File: src/rtl/store_align_if.sv
// Store request and memory write bus for store_align_unit.
// slave = the store unit; master = the requester/memory side.
interface store_align_if #(
  parameter int unsigned DATA_W = 32,
  parameter int unsigned ADDR_W = 32
);
  localparam int unsigned BE_W = DATA_W / 8;

  logic              req_valid;
  logic              req_ready;
  logic [ADDR_W-1:0] req_addr;
  logic [1:0]        req_op;
  logic [DATA_W-1:0] req_wdata;
  logic              mem_valid;
  logic              mem_ready;
  logic [ADDR_W-1:0] mem_addr;
  logic [BE_W-1:0]   mem_be;
  logic [DATA_W-1:0] mem_wdata;
  logic              done;
  logic              err;

  modport slave (
    input  req_valid, req_addr, req_op, req_wdata, mem_ready,
    output req_ready, mem_valid, mem_addr, mem_be, mem_wdata, done, err
  );

  modport master (
    output req_valid, req_addr, req_op, req_wdata, mem_ready,
    input  req_ready, mem_valid, mem_addr, mem_be, mem_wdata, done, err
  );
endinterface

File: src/rtl/store_align_unit.sv
// Lane-aligns byte/half/word/dword stores onto the memory write bus.
// Macro MISALIGN_SPLIT_EN: split boundary-crossing stores into two beats (otherwise they error).
module store_align_unit #(
  parameter int unsigned DATA_W = 32,
  parameter int unsigned ADDR_W = 32
) (
  input logic          clk,
  input logic          rst_n,
  store_align_if.slave bus
);
  localparam int unsigned BE_W  = DATA_W / 8;
  localparam int unsigned OFF_W = $clog2(BE_W);
  localparam int unsigned BE2_W = 2 * BE_W;
  localparam int unsigned DW2_W = 2 * DATA_W;
  localparam int unsigned SUM_W = OFF_W + 2;

`ifdef MISALIGN_SPLIT_EN
  typedef enum logic [1:0] {IDLE = 2'd0, BEAT0 = 2'd1, RESP = 2'd2, BEAT1 = 2'd3} state_t;
`else
  typedef enum logic [1:0] {IDLE = 2'd0, BEAT0 = 2'd1, RESP = 2'd2} state_t;
`endif

  state_t state;

  // Byte enables across two adjacent beats: low half is the first beat, high half the second.
  function automatic logic [BE2_W-1:0] lane_be(input logic [OFF_W-1:0] off, input logic [1:0] op);
    logic [8:0] mask;
    mask = (9'd1 << (4'd1 << op)) - 9'd1;
    return BE2_W'(mask) << off;
  endfunction

  function automatic logic [DW2_W-1:0] lane_data(input logic [OFF_W-1:0] off,
                                                 input logic [DATA_W-1:0] wd);
    return DW2_W'(wd) << {off, 3'b000};
  endfunction

  logic [OFF_W-1:0]  req_off;
  logic [3:0]        req_size;
  logic              req_cross;
  logic              req_illegal;
  logic              req_reject;
  logic [BE_W-1:0]   req_be_lo;
  logic [DATA_W-1:0] req_data_lo;
  logic [ADDR_W-1:0] req_base;

  always_comb begin
    req_off     = bus.req_addr[OFF_W-1:0];
    req_size    = 4'd1 << bus.req_op;
    req_cross   = (SUM_W'(req_off) + SUM_W'(req_size)) > SUM_W'(BE_W);
    req_illegal = (DATA_W == 32) && (bus.req_op == 2'b11);
    req_be_lo   = BE_W'(lane_be(req_off, bus.req_op));
    req_data_lo = DATA_W'(lane_data(req_off, bus.req_wdata));
    req_base    = {bus.req_addr[ADDR_W-1:OFF_W], OFF_W'(0)};
  end

`ifdef MISALIGN_SPLIT_EN
  logic [OFF_W-1:0]  off_q;
  logic [1:0]        op_q;
  logic [DATA_W-1:0] wdata_q;
  logic              cross_q;
  logic [BE_W-1:0]   hold_be_hi;
  logic [DATA_W-1:0] hold_data_hi;

  assign req_reject = req_illegal;

  // Second-beat lanes come from the captured request, not the live inputs.
  always_comb begin
    hold_be_hi   = BE_W'(lane_be(off_q, op_q) >> BE_W);
    hold_data_hi = DATA_W'(lane_data(off_q, wdata_q) >> DATA_W);
  end
`else
  assign req_reject = req_illegal || req_cross;
`endif

  always_ff @(posedge clk or negedge rst_n) begin
    if (!rst_n) begin
      state         <= IDLE;
      bus.req_ready <= 1'b1;
      bus.mem_valid <= 1'b0;
      bus.mem_addr  <= '0;
      bus.mem_be    <= '0;
      bus.mem_wdata <= '0;
      bus.done      <= 1'b0;
      bus.err       <= 1'b0;
`ifdef MISALIGN_SPLIT_EN
      off_q         <= '0;
      op_q          <= '0;
      wdata_q       <= '0;
      cross_q       <= 1'b0;
`endif
    end else begin
      bus.done <= 1'b0;
      bus.err  <= 1'b0;
      case (state)
        IDLE: begin
          if (bus.req_valid && bus.req_ready) begin
            bus.req_ready <= 1'b0;
`ifdef MISALIGN_SPLIT_EN
            off_q   <= req_off;
            op_q    <= bus.req_op;
            wdata_q <= bus.req_wdata;
            cross_q <= req_cross;
`endif
            if (req_reject) begin
              state   <= RESP;
              bus.err <= 1'b1;
            end else begin
              state         <= BEAT0;
              bus.mem_valid <= 1'b1;
              bus.mem_addr  <= req_base;
              bus.mem_be    <= req_be_lo;
              bus.mem_wdata <= req_data_lo;
            end
          end
        end
        BEAT0: begin
          if (bus.mem_ready) begin
`ifdef MISALIGN_SPLIT_EN
            if (cross_q) begin
              state         <= BEAT1;
              bus.mem_addr  <= bus.mem_addr + ADDR_W'(BE_W);
              bus.mem_be    <= hold_be_hi;
              bus.mem_wdata <= hold_data_hi;
            end else
`endif
            begin
              state         <= RESP;
              bus.mem_valid <= 1'b0;
              bus.mem_be    <= '0;
              bus.done      <= 1'b1;
            end
          end
        end
`ifdef MISALIGN_SPLIT_EN
        BEAT1: begin
          if (bus.mem_ready) begin
            state         <= RESP;
            bus.mem_valid <= 1'b0;
            bus.mem_be    <= '0;
            bus.done      <= 1'b1;
          end
        end
`endif
        RESP: begin
          state         <= IDLE;
          bus.req_ready <= 1'b1;
        end
        default: state <= IDLE;
      endcase
    end
  end
endmodule

File: src/flat_wrapper.sv
// flat-port wrapper written by rule: the top's interface ports become plain ports
module store_align_unit_flat 
#(
  parameter int unsigned DATA_W = 32,
  parameter int unsigned ADDR_W = 32
)
  (clk, rst_n, bus_req_valid, bus_req_addr, bus_req_op, bus_req_wdata, bus_mem_ready, bus_req_ready, bus_mem_valid, bus_mem_addr, bus_mem_be, bus_mem_wdata, bus_done, bus_err);
  store_align_if #(.DATA_W(DATA_W), .ADDR_W(ADDR_W)) bus_i ();
  input logic clk;
  input logic rst_n;
  input wire logic [$bits(bus_i.req_valid)-1:0] bus_req_valid;
  input wire logic [$bits(bus_i.req_addr)-1:0] bus_req_addr;
  input wire logic [$bits(bus_i.req_op)-1:0] bus_req_op;
  input wire logic [$bits(bus_i.req_wdata)-1:0] bus_req_wdata;
  input wire logic [$bits(bus_i.mem_ready)-1:0] bus_mem_ready;
  output wire logic [$bits(bus_i.req_ready)-1:0] bus_req_ready;
  output wire logic [$bits(bus_i.mem_valid)-1:0] bus_mem_valid;
  output wire logic [$bits(bus_i.mem_addr)-1:0] bus_mem_addr;
  output wire logic [$bits(bus_i.mem_be)-1:0] bus_mem_be;
  output wire logic [$bits(bus_i.mem_wdata)-1:0] bus_mem_wdata;
  output wire logic [$bits(bus_i.done)-1:0] bus_done;
  output wire logic [$bits(bus_i.err)-1:0] bus_err;
  assign bus_i.req_valid = bus_req_valid;
  assign bus_i.req_addr = bus_req_addr;
  assign bus_i.req_op = bus_req_op;
  assign bus_i.req_wdata = bus_req_wdata;
  assign bus_i.mem_ready = bus_mem_ready;
  assign bus_req_ready = bus_i.req_ready;
  assign bus_mem_valid = bus_i.mem_valid;
  assign bus_mem_addr = bus_i.mem_addr;
  assign bus_mem_be = bus_i.mem_be;
  assign bus_mem_wdata = bus_i.mem_wdata;
  assign bus_done = bus_i.done;
  assign bus_err = bus_i.err;
  store_align_unit #(.DATA_W(DATA_W), .ADDR_W(ADDR_W)) u_core (.clk(clk), .rst_n(rst_n), .bus(bus_i));
endmodule
File: config.mk
export PLATFORM = ihp-sg13g2
export DESIGN_NAME = store_align_unit_flat
export DESIGN_NICKNAME = d
export VERILOG_FILES = /design/src/rtl/store_align_if.sv /design/src/rtl/store_align_unit.sv /design/src/flat_wrapper.sv
export SDC_FILE = /design/constraint.sdc
export NUM_CORES = 1
export LEC_CHECK = 0
export BUFFER_PORTS_ARGS = -buffer_cell sg13g2_buf_2
export CORE_MARGIN = 18
export CORE_UTILIZATION = 30
export DETAILED_ROUTE_END_ITERATION = 16
export PLACE_DENSITY_LB_ADDON = 0.3
export SKIP_CTS_REPAIR_TIMING = 1
export SYNTH_ARGS = -nofsm -noshare
export SYNTH_HDL_FRONTEND = slang
export SYNTH_SLANG_ARGS = --single-unit
File: constraint.sdc
create_clock -name clk -period 1 [get_ports clk]
set_input_delay 0.1 -clock clk [delete_from_list [all_inputs] [get_ports clk]]
set_output_delay 0.1 -clock clk [all_outputs]
set_load 0.03 [all_outputs]
==> impl_metrics.ini, run 1 <==
[final_layout]
drive_above_1_share_pct = 36.4
fin_nets = 567
area_delta_synth_final_pct = 47.6
layout_commonest_cell = buf_2
post-route-util_pct = 45.4
multi_input_area_um2 = 2290
antenna_cells = 0
ff_latch_area_um2 = 3530
mostFrequentLayoutCells = 150 x buf_2, 72 x dfrbpq_1, 57 x mux2_1
nFillCells = 1151

[setup_path]
path_cells = nor2_2, nand2_2, or2_2, buf_8, buf_8, mux2_1
endpoint_kind = register
cpMostUsedCell = buf_8
crit_family = simple AND/OR/NAND/NOR gates
r2r_start = u_core.state[0]
crit_fanout = 8
slowest_stage = dfrbpq_1
cp.arrival_ns = 1.11
path_class = reg2reg
critPathBufInv = 2
required_ns = 1.17
startpoint_type = register
max_stage_delay_ns = 0.19
crit_start = u_core.state[0]

[synth]
netlist_area_um2 = 6110
ys_seq_area_share_pct = 57.7
postSynthCellCount = 271
synth.avg_cell_area_um2 = 22.5
synth_top_area_share_pct = 57.7
yosysTopAreaCell = dfrbpq_1
synth-seq-cells = 72
ys_top_cells_by_area = dfrbpq_1 58%, mux2_1 17%, o21ai_1 5.6%, mux4_1 5.0%, nand2_1 3.0%
ys_warn_count = 1
synth.distinct_cells = 21

[place]
globalplace.congestion = 0.569
portBuffers = 139
dpl.hpwl_um = 12400

[grt]
grt_max_degree = 17
overflow = 0
grt_pass1_wl_um = 21600
grt_pass1_vias = 2998
antenna_found_initial = 0
grt_use_total_pct = 6.30

[clock_network]
numCtsBuffers = 17
cts-root-buf = buf_8
cts_max_level = 4
cts.path.max_buffers = 2
worstSkewPairLatency_ns = 0.29
cts_sinks = 72
cts_tree = built
clk_pin_slew_worst_paths_ns = 0.03

[drt]
drt_iter0_drc = 116
ant_nets = 0
wl_metal4_um = 197
metal3_length_um = 7310
vias_per_cell = 5.61
vias = 2823
drcViolationCount = 0
routedLengthmetal2_um = 7640
firstDrtPassIters = 4
highest_layer = Metal5
post_drt_wl_per_cell_um = 30.1
routed_wl_um = 15100

[sta]
worst_pin_slew_ns = 0.221
fin_skew_ns = 0.00246
fmax_ghz = 1.06
rsz0062_at_grt = yes
relSlewSlack_pct = 91.2
period_needed_ns = 0.939
finalCritPeriodShare_pct = 93.9
hold_viol_final = 0
drv_fanout = 1
finalSetupViolCount = 0
slew_viol_final = 0

[flow_run]
max-cap-violations = 0

[worst_hold_path]
hold_class = in2reg
hp-start = bus_req_addr[20]

[floorplan]
num_rows = 37
core_area_um2 = 19900
die_y_um = 179
dieWidth_um = 179
dieArea_um2 = 31900
io_pins = 142
nWellTaps = 0
initial_utilization_pct = 30.7

[pwr]
power_density_nw_per_um2 = 1410
power_mw = 12.7
p_leak_nw = 760
ir_worst_vdd_mv = 14.5

[status]
violations = fanout limit
status = finished, violations left
[worst paths after layout]
| kind | cells after the start | endpoint | slack (ns) |
|---|---|---|---|
| setup / recovery | 6 | u_core.bus.mem_wdata[13] | 0.06 |
| hold / removal | 2 | u_core.bus.mem_addr[20] | 0.01 |
| setup reg to reg | 6 | u_core.bus.mem_wdata[13] | 0.06 |
| hold reg to reg | 2 | u_core.bus.mem_wdata[21] | 0.29 |
| max in group asynchronous | 3 | u_core.bus.mem_wdata[22] | 0.60 |
| min in group asynchronous | 2 | u_core.bus.mem_wdata[8] | 0.11 |
[kinds of logic after synthesis]
logic type	count (synthesis)	share of synthesized area, %
buffers and inverters	27	4.87
AND/OR/NAND/NOR	44	5.82
multiplexers	65	21.9
AO/OA/AOI/OAI	62	9.53
flip-flops	72	57.7
other	1	0.119
[layout make-up]
type / instances / share of cell area [%]
clock buffer: 17 / 8.31
sequential: 72 / 39.1
timing repair buffer: 226 / 26.1
clock inverter: 8 / 0.483
multi-input combinational: 171 / 25.4
inverter: 7 / 0.443
tie: 2 / 0.161
[registers in the layout (all words and copies together), names as in the netlist]
| signal | flops |
|---|---|
| u_core.bus.req_ready | 1 |
| u_core.bus.err | 1 |
| u_core.bus.done | 1 |
| u_core.bus.mem_valid | 1 |
| u_core.bus.mem_wdata | 32 |
| u_core.bus.mem_be | 4 |
| u_core.bus.mem_addr | 30 |
| u_core.state | 2 |
[report_power, final]
group / total (mW) / internal, mW / switching, mW
Clock: 3.41 / 2.41 / 0.996
Combinational: 3.40 / 1.48 / 1.92
Sequential: 5.89 / 5.51 / 0.375
Total: 12.7 / 9.41 / 3.29
[worst register-to-register path, stage by stage, from the launching register on]
cell,delay [ns]
dfrbpq_1,0.19
nor2_2,0.07
nand2_2,0.06
or2_2,0.16
buf_8,0.11
buf_8,0.09
mux2_1,0.13
[cell usage after synthesis]
cell type and count:
o21ai_1 38, nor2b_1 3, and2_1 3, tielo 1
nand2_1 25, buf_2 8, mux2_1 57, inv_1 6
dfrbpq_1 72, a21oi_1 13, nand3b_1 2, inv_2 1
buf_8 6, nor2_1 5, or2_1 1, nand2_2 1
nor3_1 3, a22oi_1 11, nor2_2 1, buf_1 6
mux4_1 8
[per-layer routing]
| metal | vias up | track usage (%) |
|---|---|---|
| Metal1 | 1494 | - |
| Metal2 | 1283 | 14.3 |
| Metal3 | 44 | 11.2 |
| Metal4 | 2 | 0 |
| Metal5 | - | 0 |
[through the flow]
| stage | hold WS [ns] | TNS (ns) | instances | setup slack [ns] | cell area (um2) |
|---|---|---|---|---|---|
| finish | 0.00958 | 0 | 503 | 0.0609 | 9020 |
| global route | 0.000263 | -0.0337 | 503 | -0.0179 | 9020 |
| CTS | -0.0395 | -0.00506 | 475 | -0.00506 | 8550 |
| detailed placement | 0.266 | -0.872 | 450 | -0.0763 | 7750 |
| global placement | 0.265 | -0.624 | 450 | -0.0561 | 7750 |
| floorplan | 0.181 | 0 | 272 | 0.0377 | 6120 |
(Power assumes the default switching activity.)
==> inputs of run 2 (changes only) <==
CORE_UTILIZATION = 45   (was 30)
==> run 2 against run 1 <==
  * Highest routed layer is now Metal4
  * Worst hold slack improved by 0.0022 ns
  * Die area fell by 27%
  * First-iteration DRC count rose by 110%
  * Critical path type unchanged
  * Non-clock buffer count rose by 16
  * Sequential power barely moved
  * Count of clock-buffer cells in the layout did not move
  * Flip-flop and latch count did not move
  * The flow still finishes with violations (fanout limit)
  * Critical endpoint is now u_core.bus.mem_wdata[31]
  * Routed wire length rose by 2.4%
  * Critical path depth did not move
==> impl_metrics.ini, run 2 (synthesized netlist as in run 1, its figures left out) <==
[worst_hold_path]
holdPathStages = 3
hold_class = in2reg
hp-start = bus_req_wdata[10]
whs_endpoint = u_core.bus.mem_wdata[18]

[clock_network]
cts-root-buf = buf_4
numCtsBuffers = 17
clk_pin_slew_worst_paths_ns = 0.04
cts.path.max_buffers = 2
cts_sinks = 72
cts_tree = built
worstSkewPairLatency_ns = 0.33
cts_max_level = 4

[setup_path]
reg2reg_setup_slack_ns = 0.03
reg2reg_depth = 6
startpoint_type = register
cp.arrival_ns = 1.18
r2r-end = u_core.bus.mem_wdata[31]
endpoint_kind = register
required_ns = 1.21
path_class = reg2reg
crit_fanout = 8
r2r_start = u_core.state[1]

[drt]
vias = 2971
drcViolationCount = 0
routed_wl_um = 15500
ant_nets = 0
post_drt_wl_per_cell_um = 29.9
drt_iter0_drc = 245
firstDrtPassIters = 4
vias_per_cell = 5.72

[final_layout]
drive_above_1_share_pct = 37.4
nFillCells = 606
reg_top3 = u_core.bus.mem_wdata x32, u_core.bus.mem_addr x30, u_core.bus.mem_be x4
largest_reg_flops = 32
layout_commonest_cell = buf_2
final_cells = 519
post-route-util_pct = 68.2
mostFrequentLayoutCells = 154 x buf_2, 71 x dfrbpq_1, 57 x mux2_1
area_delta_synth_final_pct = 47.1
antenna_cells = 0
fin_nets = 583
largest_register = u_core.bus.mem_wdata

[sta]
slew_viol_final = 0
fmax_ghz = 1.03
relSlewSlack_pct = 90.5
rsz0062_at_grt = yes
fin_skew_ns = 0.00575
drv_fanout = 1
worst_pin_slew_ns = 0.239
hold_viol_final = 0
period_needed_ns = 0.971
finalCritPeriodShare_pct = 97.1
finalSetupViolCount = 0

[pwr]
power_density_nw_per_um2 = 1270
switching_share_pct = 27.5
p_int_mw = 8.28
p_switching_mw = 3.14
p_clk_share_pct = 17.6
p_leak_nw = 343
power_mw = 11.4
p_seq_share_pct = 51.7
ir_worst_vdd_mv = 12.7
combPwrFrac_pct = 30.6

[grt]
grt_pass1_vias = 2955
grt_pass1_wl_um = 21700
antenna_found_initial = 0
grt_max_degree = 17
grt_use_total_pct = 8.57
overflow = 0

[floorplan]
num_rows = 30
die_y_um = 153
initial_utilization_pct = 46.4
dieArea_um2 = 23300
core_area_um2 = 13200
dieWidth_um = 153
nWellTaps = 0
io_pins = 142

[place]
dpl.hpwl_um = 11900
dp.cells = 447
globalplace.congestion = 0.538
portBuffers = 139

[status]
violations = fanout limit
status = finished, violations left

[flow_run]
max-cap-violations = 0
run 2: cell count changes in the layout (fill, tap and decap cells not counted):
cell and delta:
buf_8 +22, buf_16 -17, dlygate4sd3_1 +13, buf_1 -8, buf_2 +4, buf_4 +2
dfrbpq_1 -1, dfrbpq_2 +1, or2_1 +1, or2_2 -1
run 2: routing by layer:
metal	part of all wire (%)	up-vias	GRT usage (%)	routed length (um)
Metal2	57	1364	22.8	8820
Metal3	40	80	12.6	6200
Metal4	3.2	0	0.177	493
Metal1	-	1527	-	-
Metal5	0	-	0	0
run 2: how the worst max path moves through the flow:
stage	startpoint	end	slack [ns]	cells after the start
finish	u_core.state[1]	u_core.bus.mem_wdata[31]	0.03	6
global placement	bus_req_addr[1]	u_core.bus.mem_wdata[29]	0.01	7
detailed placement	bus_req_addr[1]	u_core.bus.mem_addr[27]	-0.04	7
CTS	u_core.state[1]	u_core.bus.mem_be[3]	0.01	5
floorplan	u_core.state[0]	u_core.bus.mem_addr[10]	0.04	6
global route	u_core.state[0]	u_core.bus.mem_be[0]	-0.03	6
run 2: power by group through the flow:
| stage | registers, mW | logic (mW) | clock network, mW |
|---|---|---|---|
| CTS | 5.92 | 3.37 | 2.06 |
| global placement | 5.92 | 3.33 | 0 |
| global route | 6.02 | 3.72 | 2.16 |
| finish | 5.91 | 3.50 | 2.01 |
| floorplan | 6.91 | 0.961 | 0 |
| detailed placement | 5.94 | 3.38 | 0 |
run 2: critical path: stages, from the launching register on:
cell and delay [ns]:
dfrbpq_2 0.19, nor2_2 0.09, nand2_2 0.07, or2_1 0.16
buf_8 0.12, buf_4 0.10, mux2_1 0.13
run 2: layout make-up:
type | instances | area (um2) | share of cell area [%]
sequential | 72 | 3530 | 39.3
timing repair buffer | 242 | 2680 | 29.8
multi-input combinational | 171 | 2290 | 25.4
clock buffer | 17 | 392 | 4.36
clock inverter | 8 | 43.5 | 0.485
inverter | 7 | 39.9 | 0.444
tie | 2 | 14.5 | 0.162
run 2: stage by stage:
stage | hold slack (ns) | area (um2) | setup WS [ns] | TNS, ns
3_5_place_dp | 0.284 | 7760 | -0.0362 | -0.503
3_3_place_gp | 0.261 | 7760 | 0.0103 | 0
2_1_floorplan | 0.181 | 6120 | 0.0377 | 0
5_1_grt | 0.0113 | 8980 | -0.0307 | -0.221
6_report | 0.0118 | 8980 | 0.0287 | 0
4_1_cts | -0.0656 | 8200 | 0.0138 | 0
==> inputs of run 3 (changes only) <==
RECOVER_POWER = 100   (was not set)
==> run 3 against run 2 <==
  * The run still ends with fanout limit unresolved
  * Sequential power is essentially flat
  * Cell count is the same
  * Maximum frequency grew 0.25%
  * First-iteration DRC count shrank 1.2%
  * Sequential share of layout area grew 0.16 points
  * Clock skew grew 0.0011 ns
  * Clock power is essentially flat
  * Cell area shrank 0.40%
  * Combinational power is essentially flat
  * Worst hold slack gained 0.0036 ns
  * Core utilization shrank 0.28 points
==> impl_metrics.ini, run 3 (synthesized netlist as in run 1, its figures left out) <==
[setup_path]
slowest_stage = dfrbpq_2
path_cells = nor2_2, nand2_2, or2_1, buf_8, buf_4, mux2_1
cp.arrival_ns = 1.18
path_class = reg2reg
crit_family = simple AND/OR/NAND/NOR gates
endpoint_kind = register
startpoint_type = register
required_ns = 1.21
max_stage_delay_ns = 0.19
crit_fanout = 8
critPathBufInv = 2

[clock_network]
clk_pin_slew_worst_paths_ns = 0.04
worstSkewPairLatency_ns = 0.33
cts.path.max_buffers = 2
cts-root-buf = buf_4
numCtsBuffers = 17
cts_max_level = 4
cts_sinks = 72
cts_tree = built

[place]
dp.cells = 447
placed_area_um2 = 7760
globalplace.congestion = 0.538
portBuffers = 139
dp_slack_ns = -0.0362
dpl.hpwl_um = 11900

[sta]
worst_pin_slew_ns = 0.241
fmax_ghz = 1.03
hold_viol_final = 0
drv_fanout = 1
period_needed_ns = 0.969
worst_slack_ns = 0.0311
finalCritPeriodShare_pct = 96.9
rsz0062_at_grt = yes
fin_skew_ns = 0.00680
relSlewSlack_pct = 90.4
finalSetupViolCount = 0
setup_tns_ns = 0
slew_viol_final = 0

[pwr]
ir_worst_vdd_mv = 12.7
p_leak_nw = 343
power_density_nw_per_um2 = 1280

[floorplan]
nWellTaps = 0
num_rows = 30
io_pins = 142
die_y_um = 153
initial_utilization_pct = 46.4
dieWidth_um = 153
dieArea_um2 = 23300
core_area_um2 = 13200

[drt]
highest_layer = Metal4
drcViolationCount = 0
drt_iter0_drc = 242
vias = 2988
routed_wl_um = 15500
metal3_length_um = 6160
firstDrtPassIters = 4
wl_metal4_um = 670
ant_nets = 0
routedLengthmetal2_um = 8670
vias_per_cell = 5.76
post_drt_wl_per_cell_um = 29.9

[grt]
grt_max_degree = 17
grt_pass1_vias = 2955
antenna_found_initial = 0
grt_use_total_pct = 8.57
overflow = 0
grt_pass1_wl_um = 21700

[final_layout]
design_area_um2 = 8950
layout_commonest_cell = buf_2
drive_above_1_share_pct = 35.6
post-route-util_pct = 67.9
nFillCells = 613
reg_top3 = u_core.bus.mem_wdata x32, u_core.bus.mem_addr x30, u_core.bus.mem_be x4
antenna_cells = 0
area_delta_synth_final_pct = 46.5
ff_latch_area_um2 = 3530
multi_input_area_um2 = 2290
largest_register = u_core.bus.mem_wdata
mostFrequentLayoutCells = 147 x buf_2, 71 x dfrbpq_1, 57 x mux2_1
largest_reg_flops = 32
final_cells = 519
fin_nets = 583

[status]
status = finished, violations left
violations = fanout limit

[worst_hold_path]
hold_class = in2reg

[flow_run]
max-cap-violations = 0
## run 3: final cells by class
type / instances / share of cell area (%)
clock buffer: 17 / 4.38
inverter: 7 / 0.446
clock inverter: 8 / 0.487
timing repair buffer: 242 / 29.5
sequential: 72 / 39.4
multi-input combinational: 171 / 25.5
tie: 2 / 0.162
## run 3: worst register-to-register path, stage by stage, from the launching register on
cell and delay [ns]:
dfrbpq_2 0.19, nor2_2 0.09, nand2_2 0.07, or2_1 0.16, buf_8 0.12, buf_4 0.10
mux2_1 0.13
## run 3: stage by stage
| stage | power, mW | hold WS [ns] |
|---|---|---|
| after floorplan | 7.87 | 0.181 |
| after global placement | 9.25 | 0.261 |
| after detailed placement | 9.32 | 0.284 |
| after CTS | 11.4 | -0.0656 |
| after global routing | 11.9 | 0.0113 |
| final | 11.4 | 0.0154 |
## run 3: path summary, 6_finish.rpt
kind | slack, ns | end | cells after the start | from
worst max-delay path | 0.03 | u_core.bus.mem_wdata[31] | 6 | u_core.state[1]
worst min-delay path | 0.02 | u_core.bus.mem_wdata[18] | 3 | bus_req_wdata[10]
worst max register to register | 0.03 | u_core.bus.mem_wdata[31] | 6 | u_core.state[1]
worst min register to register | 0.29 | u_core.bus.mem_wdata[2] | 2 | u_core.bus.mem_wdata[2]
max in group asynchronous | 0.33 | u_core.bus.mem_addr[2] | 3 | rst_n
min in group asynchronous | 0.13 | u_core.bus.mem_be[0] | 1 | rst_n
## run 3: metal layers
layer / GRT usage (%) / vias to the layer above
Metal1: - / 1528
Metal2: 22.8 / 1369
Metal3: 12.6 / 91
Metal4: 0.177 / 0
Metal5: 0 / -
## run 3: power breakdown
group          switching, mW  internal (mW)
Sequential             0.401           5.51
Combinational           1.95           1.53
Clock                  0.789           1.23
